[config.mk]
export PLATFORM = asap7
export DESIGN_NAME = regfile_wb_unit
export DESIGN_NICKNAME = d
export VERILOG_FILES = /design/src/rtl/regfile_pkg.sv /design/src/rtl/regfile_wb_fifo.sv /design/src/rtl/regfile_wb_unit.sv
export SDC_FILE = /design/constraint.sdc
export NUM_CORES = 1
export LEC_CHECK = 0
export ABC_AREA = 1
export ABC_CLOCK_PERIOD_IN_PS = 530
export BUFFER_PORTS_ARGS = -buffer_cell BUFx2_ASAP7_75t_R
export CAP_MARGIN = 10
export CORE_UTILIZATION = 26
export CORNER = BC
export CTS_CLUSTER_SIZE = 30
export DETAILED_ROUTE_END_ITERATION = 7
export GPL_TIMING_DRIVEN = 0
export HOLD_SLACK_MARGIN = 10.0
export MAX_ROUTING_LAYER = M5
export SLEW_MARGIN = 20
export SYNTH_ARGS = -nofsm -noshare
export SYNTH_HDL_FRONTEND = slang
export SYNTH_SLANG_ARGS = --single-unit
[constraint.sdc]
# times in ps, capacitances in fF
create_clock -name clk -period 530 [get_ports clk]
set_clock_uncertainty 20 [all_clocks]
set_input_delay 79.5 -clock clk [delete_from_list [all_inputs] [get_ports clk]]
set_output_delay 79.5 -clock clk [all_outputs]
set_load 3 [all_outputs]
[src/rtl/regfile_pkg.sv]
// Shared types and widths for the register-file writeback path.
package regfile_pkg;

   localparam int REG_ADDR_W = 5;
   localparam int REG_DATA_W = 32;

   typedef struct packed {
      logic [REG_ADDR_W-1:0] regnum;
      logic [REG_DATA_W-1:0] data;
   } wb_entry_t;

   typedef enum logic {
      WB_SRC_MEM = 1'b0,
      WB_SRC_ALU = 1'b1
   } wb_src_e;

endpackage

[src/rtl/regfile_wb_fifo.sv]
// In-order writeback queue. Exposes every slot in age order (index 0 = oldest)
// so the owner can run a newest-wins bypass search.
module regfile_wb_fifo
   import regfile_pkg::*;
#(
   parameter int DEPTH  = 4,
   parameter int DATA_W = REG_DATA_W,
   parameter int ADDR_W = REG_ADDR_W
) (
   input  logic                          clk,
   input  logic                          reset,
   input  logic                          i_push,
   input  logic [ADDR_W-1:0]             i_push_reg,
   input  logic [DATA_W-1:0]             i_push_data,
   input  logic                          i_pop,
   output logic [$clog2(DEPTH):0]        o_occupancy,
   output logic                          o_full,
   output logic                          o_empty,
   output logic [ADDR_W-1:0]             o_head_reg,
   output logic [DATA_W-1:0]             o_head_data,
   output logic [DEPTH-1:0]              o_age_valid,
   output logic [DEPTH-1:0][ADDR_W-1:0]  o_age_reg,
   output logic [DEPTH-1:0][DATA_W-1:0]  o_age_data
);

   localparam int PTR_W = $clog2(DEPTH);
   localparam int OCC_W = PTR_W + 1;
   localparam logic [PTR_W-1:0] PTR_ONE  = {{(PTR_W-1){1'b0}}, 1'b1};
   localparam logic [OCC_W-1:0] OCC_ONE  = {{(OCC_W-1){1'b0}}, 1'b1};
   localparam logic [OCC_W-1:0] OCC_FULL = OCC_W'(DEPTH);

   logic [ADDR_W-1:0] r_mem_reg  [DEPTH];
   logic [DATA_W-1:0] r_mem_data [DEPTH];
   logic [PTR_W-1:0]  r_wr_ptr;
   logic [PTR_W-1:0]  r_rd_ptr;
   logic [OCC_W-1:0]  r_occ;

   always_ff @(posedge clk or posedge reset) begin
      if (reset) begin
         for (int k = 0; k < DEPTH; k++) begin
            r_mem_reg[k]  <= {ADDR_W{1'b0}};
            r_mem_data[k] <= {DATA_W{1'b0}};
         end
         r_wr_ptr <= {PTR_W{1'b0}};
         r_rd_ptr <= {PTR_W{1'b0}};
         r_occ    <= {OCC_W{1'b0}};
      end else begin
         if (i_push) begin
            r_mem_reg[r_wr_ptr]  <= i_push_reg;
            r_mem_data[r_wr_ptr] <= i_push_data;
            r_wr_ptr             <= r_wr_ptr + PTR_ONE;
         end
         if (i_pop) begin
            r_rd_ptr <= r_rd_ptr + PTR_ONE;
         end
         case ({i_push, i_pop})
            2'b10:   r_occ <= r_occ + OCC_ONE;
            2'b01:   r_occ <= r_occ - OCC_ONE;
            default: r_occ <= r_occ;
         endcase
      end
   end

   assign o_occupancy = r_occ;
   assign o_full      = (r_occ == OCC_FULL);
   assign o_empty     = (r_occ == {OCC_W{1'b0}});
   assign o_head_reg  = r_mem_reg[r_rd_ptr];
   assign o_head_data = r_mem_data[r_rd_ptr];

   for (genvar g = 0; g < DEPTH; g++) begin : g_age
      logic [PTR_W-1:0] w_slot;
      assign w_slot         = r_rd_ptr + PTR_W'(g);
      assign o_age_valid[g] = (OCC_W'(g) < r_occ);
      assign o_age_reg[g]   = r_mem_reg[w_slot];
      assign o_age_data[g]  = r_mem_data[w_slot];
   end

endmodule

[src/rtl/regfile_wb_unit.sv]
// Write-side controller for the register file: arbitrates load/ALU writebacks
// into an in-order queue, drains one per cycle, and serves a 2-port bypass.
module regfile_wb_unit
   import regfile_pkg::*;
#(
   parameter int DEPTH  = 4,
   parameter int DATA_W = REG_DATA_W,
   parameter int ADDR_W = REG_ADDR_W
) (
   input  logic                   clk,
   input  logic                   reset,
   input  logic                   mem_valid,
   output logic                   mem_ready,
   input  logic [ADDR_W-1:0]      mem_reg,
   input  logic [DATA_W-1:0]      mem_data,
   input  logic                   alu_valid,
   output logic                   alu_ready,
   input  logic [ADDR_W-1:0]      alu_reg,
   input  logic [DATA_W-1:0]      alu_data,
   input  logic                   wb_en,
   output logic [ADDR_W-1:0]      Write_Reg_Num,
   output logic [DATA_W-1:0]      Write_Data,
   output logic                   RegWrite,
   input  logic [ADDR_W-1:0]      byp_reg_1,
   input  logic [ADDR_W-1:0]      byp_reg_2,
   output logic                   byp_hit_1,
   output logic                   byp_hit_2,
   output logic [DATA_W-1:0]      byp_data_1,
   output logic [DATA_W-1:0]      byp_data_2,
   output logic [$clog2(DEPTH):0] occupancy
);

   logic                         w_full;
   logic                         w_empty;
   logic                         w_mem_acc;
   logic                         w_alu_acc;
   wb_src_e                      w_src;
   logic [ADDR_W-1:0]            w_push_reg;
   logic [DATA_W-1:0]            w_push_data;
   logic                         w_push;
   logic                         w_pop;
   logic [ADDR_W-1:0]            w_head_reg;
   logic [DATA_W-1:0]            w_head_data;
   logic [DEPTH-1:0]             w_age_valid;
   logic [DEPTH-1:0][ADDR_W-1:0] w_age_reg;
   logic [DEPTH-1:0][DATA_W-1:0] w_age_data;

   // Ready looks only at stored occupancy; loads win over ALU results.
   assign mem_ready = !reset && !w_full;
   assign alu_ready = !reset && !w_full && !mem_valid;
   assign w_mem_acc = mem_valid && mem_ready;
   assign w_alu_acc = alu_valid && alu_ready;

   assign w_src       = w_mem_acc ? WB_SRC_MEM : WB_SRC_ALU;
   assign w_push_reg  = (w_src == WB_SRC_MEM) ? mem_reg  : alu_reg;
   assign w_push_data = (w_src == WB_SRC_MEM) ? mem_data : alu_data;
   assign w_push      = (w_mem_acc || w_alu_acc) && (w_push_reg != {ADDR_W{1'b0}});

   assign RegWrite      = !w_empty && wb_en;
   assign w_pop         = RegWrite;
   assign Write_Reg_Num = w_empty ? {ADDR_W{1'b0}} : w_head_reg;
   assign Write_Data    = w_empty ? {DATA_W{1'b0}} : w_head_data;

   regfile_wb_fifo #(
      .DEPTH (DEPTH),
      .DATA_W(DATA_W),
      .ADDR_W(ADDR_W)
   ) u_fifo (
      .clk        (clk),
      .reset      (reset),
      .i_push     (w_push),
      .i_push_reg (w_push_reg),
      .i_push_data(w_push_data),
      .i_pop      (w_pop),
      .o_occupancy(occupancy),
      .o_full     (w_full),
      .o_empty    (w_empty),
      .o_head_reg (w_head_reg),
      .o_head_data(w_head_data),
      .o_age_valid(w_age_valid),
      .o_age_reg  (w_age_reg),
      .o_age_data (w_age_data)
   );

   // Bypass search walks oldest to newest so the last match (newest) wins.
   always_comb begin
      byp_hit_1  = 1'b0;
      byp_data_1 = {DATA_W{1'b0}};
      byp_hit_2  = 1'b0;
      byp_data_2 = {DATA_W{1'b0}};
      for (int k = 0; k < DEPTH; k++) begin
         if (w_age_valid[k] && (byp_reg_1 != {ADDR_W{1'b0}}) && (w_age_reg[k] == byp_reg_1)) begin
            byp_hit_1  = 1'b1;
            byp_data_1 = w_age_data[k];
         end else begin
            byp_hit_1  = byp_hit_1;
         end
         if (w_age_valid[k] && (byp_reg_2 != {ADDR_W{1'b0}}) && (w_age_reg[k] == byp_reg_2)) begin
            byp_hit_2  = 1'b1;
            byp_data_2 = w_age_data[k];
         end else begin
            byp_hit_2  = byp_hit_2;
         end
      end
   end

endmodule

==> key figures, run 1 <==
Power
  • Power share of the clock group: 8.1%
  • Int Power: 3050 uW
  • Sequential Power Share: 13.4%
  • PwrDens: 22300 mW/mm2
  • Sw Ratio: 55.7%
  • VDD IR-drop max: 6.05 mV
  • Leak pwr: 0.174 uW
  • Comb pwr share: 78.5%
  • Net Switching: 3830 uW

Route
  • Routed M3 length: 4370 um
  • Final Routed Wirelength: 8680 um
  • Iter 0 DRT Violations: 355
  • DRC: 0
  • Routed WL per cell: 2.84 um
  • Pre-antenna DRT Iters: 4
  • Post-route ant nets: 0
  • Vias/cell: 7.18
  • Routed wl M4: 622 um
  • Via count: 21919
  • M2 wire length: 3380 um

Yosys
  • Share of flip-flops with an asynchronous set or reset: 100%
  • Area leader, netlist: DFFASRHQNx1
  • Mapped cell area: 269 um2
  • Synth area leaders: DFFASRHQNx1, OAI21x1, NAND2x1
  • Synth Warn #: 1
  • Distinct cells, synth: 27
  • Share of the synthesized area in the top cell type: 21.8%
  • Synthesized area per cell: 0.113 um2
  • Post-synthesis cell count: 2376
  • Synth Flop Type: DFFASRHQNx1
  • #FFs+latches synth: 155
  • Seq/Total Area, Yosys: 21.8%

Placement
  • Input/output buffers: 188
  • Post-DP HPWL: 7150 um
  • Post-Place Setup Slack: 75.1 ps
  • Dpl cells: 3017
  • GP Congestion: 0.654

Global route
  • M2 Track Usage GR: 20.2%
  • Number of global-route vias before repair: 19617
  • Grt M4 use: 1.32%
  • GRT busiest layer: M2
  • Total grt overflow: 0
  • Total track usage: 11.5%
  • M3 Use GR: 18.8%
  • Largest net degree at the start of global routing: 53
  • First-pass GRT wire length: 12300 um

Floorplanning
  • Chip width: 34.2 um
  • Starting Density: 26.3%
  • Core area: 0.00102 mm2
  • DIE AREA: 0.00117 mm2
  • IO Count: 198
  • Die span in y: 34.2 um
  • Std cell rows: 118

Clock network
  • TritonCTS clock tree: done
  • Clock sinks: 155
  • CTS root buf: BUFx8
  • PostCTS Resize Cnt: 0
  • Clock-pin slew on the worst setup and hold paths: 11 ps
  • Max clock buf depth: 2
  • Clk Latency, worst-skew pair: 63 ps
  • CTS Buf Count: 17
  • Setup Fix Bufs, Post-CTS: 0
  • H-Tree Level Count: 4

Job
  • Maxcap violations: 0

Final layout
  • Final net count: 2831
  • Largest register FFs: 128
  • Most frequent cells in the layout: NAND2x1, AO21x1, BUFx2, OAI21x1, INVx1
  • Share of cells above drive strength 1: 23.7%
  • Filler Cells Inserted: 4992
  • Fin cells: 3051
  • Final Util: 30.1%
  • Commonest non-fill, non-tap cell in the layout: NAND2x1
  • ANT cells: 0
  • Area grow syn2layout: 14.3%

STA
  • Period utilization: 97.6%
  • Fmax: 1930 MHz
  • Final hold vios: 0
  • Setup ws final: 12.9 ps
  • RSZ-0062 raised after global routing: no
  • Rel. slew slack: 64.1%
  • Setup violators final: 0
  • Least-Margin Pin Slew: 115 ps
  • Setup TNS: 0 ps
  • Tmin final: 517 ps
  • Final slew viol count: 0

Critical path
  • Startpoint types: flip-flop
  • Crit end category: output pin
  • Worst Path Required: 431 ps
  • WP data arrival: 418 ps
  • Crit path from: u_fifo.r_rd_ptr[0]
  • CP most frequent cell: NAND2x1
  • Worst-path maximum fanout: 10
  • CP peak stage delay: 38 ps
  • CP Cell Sequence: BUFx3 -> INVx3 -> BUFx4f -> NAND2x1 -> NAND2x1 -> NOR2x1 -> OAI21x1 -> NAND2x1 -> NAND3x1 -> INVx1 -> NAND2x2 -> INVx3 -> BUFx4f -> AOI21x1 -> OAI21x1 -> BUFx2
  • R2R Setup Slk: 170 ps
  • Reg2reg end: u_fifo.r_mem_data[106]
  • RR Startpoint: u_fifo.o_occupancy[1]
  • Critical Path Sink: byp_data_1[2]
  • Slowest-stage cell, CP: DFFASRHQNx1
  • Setup CP Type: reg -> out
  • Worst r2r path cells: 12

Outcome
  • Status: completed

Hold path
  • Min-delay worst type: in -> reg
  • Hold_sp: wb_en
==> power groups by stage <==
| stage | clock network [uW] | registers, uW | logic [uW] |
|---|---|---|---|
| finish | 557 | 921 | 5400 |
| global route | 574 | 934 | 5600 |
| CTS | 561 | 919 | 5390 |
| detailed placement | 0 | 929 | 5390 |
| global placement | 0 | 928 | 5360 |
| floorplan | 0 | 897 | 4490 |
==> per-stage QoR <==
stage          hold slack [ps]  instance area, um2  power, uW
2_1_floorplan             25.7                 276       5380
3_3_place_gp              27.2                 298       6290
3_5_place_dp              27.3                 299       6310
4_1_cts                   17.3                 308       6870
5_1_grt                   18.2                 308       7110
6_report                  19.6                 308       6880
==> metal layers <==
| metal | share of wire [%] | vias up |
|---|---|---|
| M1 | - | 8278 |
| M4 | 7.2 | 213 |
| M7 | 0 | - |
| M5 | 3.5 | 0 |
| M2 | 39 | 12207 |
| M6 | 0 | 0 |
| M3 | 50 | 1221 |
==> timing repair <==
action / CTS / global route
endpoints found under the setup margin: 0 / 0
hold buffers: 2 / 0
endpoints found under the hold margin: 9 / 0
==> cell type report <==
class / instances / area, um2 / area share (%)
tie cells: 155 / 6.78 / 2.20
multi-input cells: 1768 / 183 / 59.4
clock inverters: 13 / 2.68 / 0.872
plain buffers: 192 / 16.1 / 5.22
clock buffers: 19 / 5.55 / 1.80
flip-flops and latches: 155 / 58.8 / 19.1
well taps: 296 / 8.63 / 2.80
inverters: 260 / 11.5 / 3.75
repair buffers: 193 / 14.8 / 4.81
==> cell usage after synthesis (all sizes together) (21+ instances only) <==
master,number
NAND2,377
NAND3,170
DFFASRHQN,155
XOR2,21
AO21,334
OAI21,307
OA21,63
BUF,192
AND3,21
AND2,136
NOR2,220
INV,260
AOI21,102
==> worst min-delay path by stage <==
stage | to | depth (start not counted)
global route | u_fifo.r_rd_ptr[1] | 3
floorplan | u_fifo.r_mem_data[0] | 3
finish | u_fifo.r_rd_ptr[1] | 3
detailed placement | u_fifo.r_mem_data[11] | 3
CTS | u_fifo.r_mem_reg[11] | 4
global placement | u_fifo.r_mem_data[3] | 3
==> worst max-delay path, delay by kind of cell, from the launching register on <==
family / cells / cell delay [ps]
DFF: 1 / 38
and+or+nand+nor: 6 / 107
AOI/OAI and AO/OA: 3 / 44
buffers and inverters: 7 / 131
==> kinds of logic (layout without fill, tap and decap cells) <==
group	Yosys count	count (layout)	synth area share, %
simple gates	939	939	35.6
compound gates	807	807	31.0
buf+inv	452	677	10.2
flops	155	155	21.8
xor+xnor	22	22	1.31
other cells	1	155	0.0162
(Power assumes the default switching activity.)
==> inputs of run 2 (changes only) <==
--- a/config.mk
+++ b/config.mk
@@ -7,12 +7,12 @@
 export LEC_CHECK = 0
 export ABC_AREA = 1
 export ABC_CLOCK_PERIOD_IN_PS = 530
-export BUFFER_PORTS_ARGS = -buffer_cell BUFx2_ASAP7_75t_R
 export CAP_MARGIN = 10
 export CORE_UTILIZATION = 26
 export CORNER = BC
 export CTS_CLUSTER_SIZE = 30
 export DETAILED_ROUTE_END_ITERATION = 7
+export DONT_BUFFER_PORTS = 1
 export GPL_TIMING_DRIVEN = 0
 export HOLD_SLACK_MARGIN = 10.0
 export MAX_ROUTING_LAYER = M5
==> key figures, run 2 (synthesis gave the netlist of run 1 again) <==
STA
  • Rel. slew slack: 65.0%
  • Final slew viol count: 0
  • Least-Margin Pin Slew: 112 ps
  • RSZ-0062 raised after global routing: no
  • Final hold vios: 0
  • Setup TNS: 0 ps
  • Tmin final: 494 ps
  • Setup violators final: 0
  • Period utilization: 93.2%
  • Fmax: 2020 MHz

Route
  • Iter 0 DRT Violations: 403
  • Via count: 21441
  • Routed M3 length: 4320 um
  • Post-route ant nets: 0
  • M2 wire length: 3320 um
  • Routed WL per cell: 3.05 um
  • Pre-antenna DRT Iters: 4
  • DRC: 0
  • Final Routed Wirelength: 8730 um
  • Routed wl M4: 758 um
  • Vias/cell: 7.48

Critical path
  • WP data arrival: 395 ps
  • R2R Setup Slk: 166 ps
  • Startpoint types: flip-flop
  • CP peak stage delay: 40 ps
  • Setup CP Type: reg -> out
  • Slowest-stage cell, CP: BUFx3
  • Worst r2r path cells: 11
  • RR Startpoint: u_fifo.o_occupancy[1]
  • Worst Path Required: 431 ps
  • Crit end category: output pin
  • Top delay family on crit path: buffers and inverters
  • CP Cell Sequence: BUFx3 -> INVx2 -> BUFx3 -> BUFx2 -> NAND3x1 -> AOI21x1 -> OAI21x1 -> NOR2x1 -> BUFx3 -> NAND3x1 -> NAND2x1 -> AOI21x1 -> OAI21x1
  • CP most frequent cell: BUFx3
  • Worst-path maximum fanout: 10
  • Worst path bufs/invs: 5
  • Reg2reg end: u_fifo.r_mem_data[107]

Final layout
  • Area grow syn2layout: 9.31%
  • Fin cells: 2865
  • Final net count: 2645
  • Final Util: 28.8%
  • Most frequent cells in the layout: NAND2x1, AO21x1, OAI21x1, INVx1, NOR2x1
  • Commonest non-fill, non-tap cell in the layout: NAND2x1
  • Multi-input logic area: 183 um2
  • ANT cells: 0
  • Share of cells above drive strength 1: 18.1%
  • Largest register FFs: 128
  • Filler Cells Inserted: 4879
  • Register area: 58.8 um2

Clock network
  • Clk Latency, worst-skew pair: 63 ps
  • CTS root buf: BUFx8
  • Hold_buf cts: 4
  • PostCTS Resize Cnt: 0
  • Clock-pin slew on the worst setup and hold paths: 11 ps
  • CTS Buf Count: 17
  • TritonCTS clock tree: done
  • Setup Fix Bufs, Post-CTS: 0
  • Max clock buf depth: 2
  • H-Tree Level Count: 4
  • Clock sinks: 155

Floorplanning
  • Chip width: 34.2 um
  • Die span in y: 34.2 um
  • DIE AREA: 0.00117 mm2
  • Core area: 0.00102 mm2
  • Starting Density: 26.3%
  • Std cell rows: 118
  • IO Count: 198

Placement
  • Input/output buffers: 0
  • Dpl cells: 2829
  • GP Congestion: 0.668
  • Post-DP HPWL: 7130 um

Power
  • Int Power: 2900 uW
  • PwrDens: 22700 mW/mm2
  • Sw Ratio: 56.7%
  • Leak pwr: 0.165 uW
  • Sequential Power Share: 13.8%
  • VDD IR-drop max: 6.09 mV
  • Comb pwr share: 77.7%
  • Net Switching: 3790 uW
  • Power share of the clock group: 8.5%

Global route
  • First-pass GRT wire length: 12300 um
  • Number of global-route vias before repair: 18853
  • Largest net degree at the start of global routing: 53
  • Total track usage: 11.5%
  • Total grt overflow: 0

Hold path
  • Min-delay worst type: in -> reg
  • Hold_sp: mem_reg[2]
  • Hold Path Depth: 2
  • Hold Path End: u_fifo.r_mem_reg[17]

Job
  • Maxcap violations: 0

Outcome
  • Status: completed
==> run 2: cell count changes in the layout (fill, tap and decap cells not counted) <==
cell / before / now
BUFx2: 328 / 142
BUFx12: 0 / 2
BUFx8: 2 / 1
CKINVDCx6p67: 4 / 3
CKINVDCx8: 1 / 2
INVx3: 5 / 4
INVx4: 2 / 3
INVx5: 4 / 3
==> run 2: metrics by stage <==
stage	setup WS [ps]	power [uW]	cell area [um2]	hold WS, ps
2_1_floorplan	61.7	5380	276	25.7
3_3_place_gp	-35.9	6080	285	27.4
3_5_place_dp	87.5	6110	286	27.4
4_1_cts	40.1	6680	294	10.1
5_1_grt	25.2	6910	294	11.9
6_report	35.9	6690	294	13.7
==> run 2: power by group through the flow <==
stage | registers (uW) | logic, uW | clock network (uW)
floorplan | 897 | 4490 | 0
global placement | 929 | 5160 | 0
detailed placement | 931 | 5180 | 0
CTS | 921 | 5190 | 573
global route | 937 | 5390 | 586
finish | 923 | 5200 | 569
==> run 2: layout make-up <==
class                      instances  share of cell area [%]
multi-input combinational       1768                    62.1
sequential                       155                    20.0
buffer                           192                    5.45
inverter                         260                    3.92
tap                              296                    2.93
tie                              155                    2.30
clock buffer                      20                    1.99
clock inverter                    12                   0.872
timing repair buffer               7                   0.426
==> run 2: worst max-delay path by stage <==
| stage | to | start | slack [ps] | cells after the start |
|---|---|---|---|---|
| 6_report | byp_data_2[11] | u_fifo.r_rd_ptr[1] | 36 | 13 |
| 5_1_grt | byp_data_2[30] | u_fifo.r_rd_ptr[0] | 25 | 14 |
| 2_1_floorplan | u_fifo.r_mem_data[0] | reset | 62 | 12 |
| 3_3_place_gp | u_fifo.r_mem_data[106] | reset | -36 | 11 |
| 4_1_cts | byp_data_2[11] | u_fifo.r_rd_ptr[1] | 40 | 13 |
| 3_5_place_dp | byp_data_1[25] | byp_reg_1[4] | 88 | 12 |
==> run 2: routing by layer <==
metal | vias up | share of wire, % | global-route usage [%]
M3 | 1274 | 50 | 18.5
M6 | 0 | 0 | -
M7 | - | 0 | -
M2 | 12049 | 38 | 20.1
M1 | 7906 | - | -
M5 | 0 | 3.7 | 2.17
M4 | 212 | 8.7 | 2.00
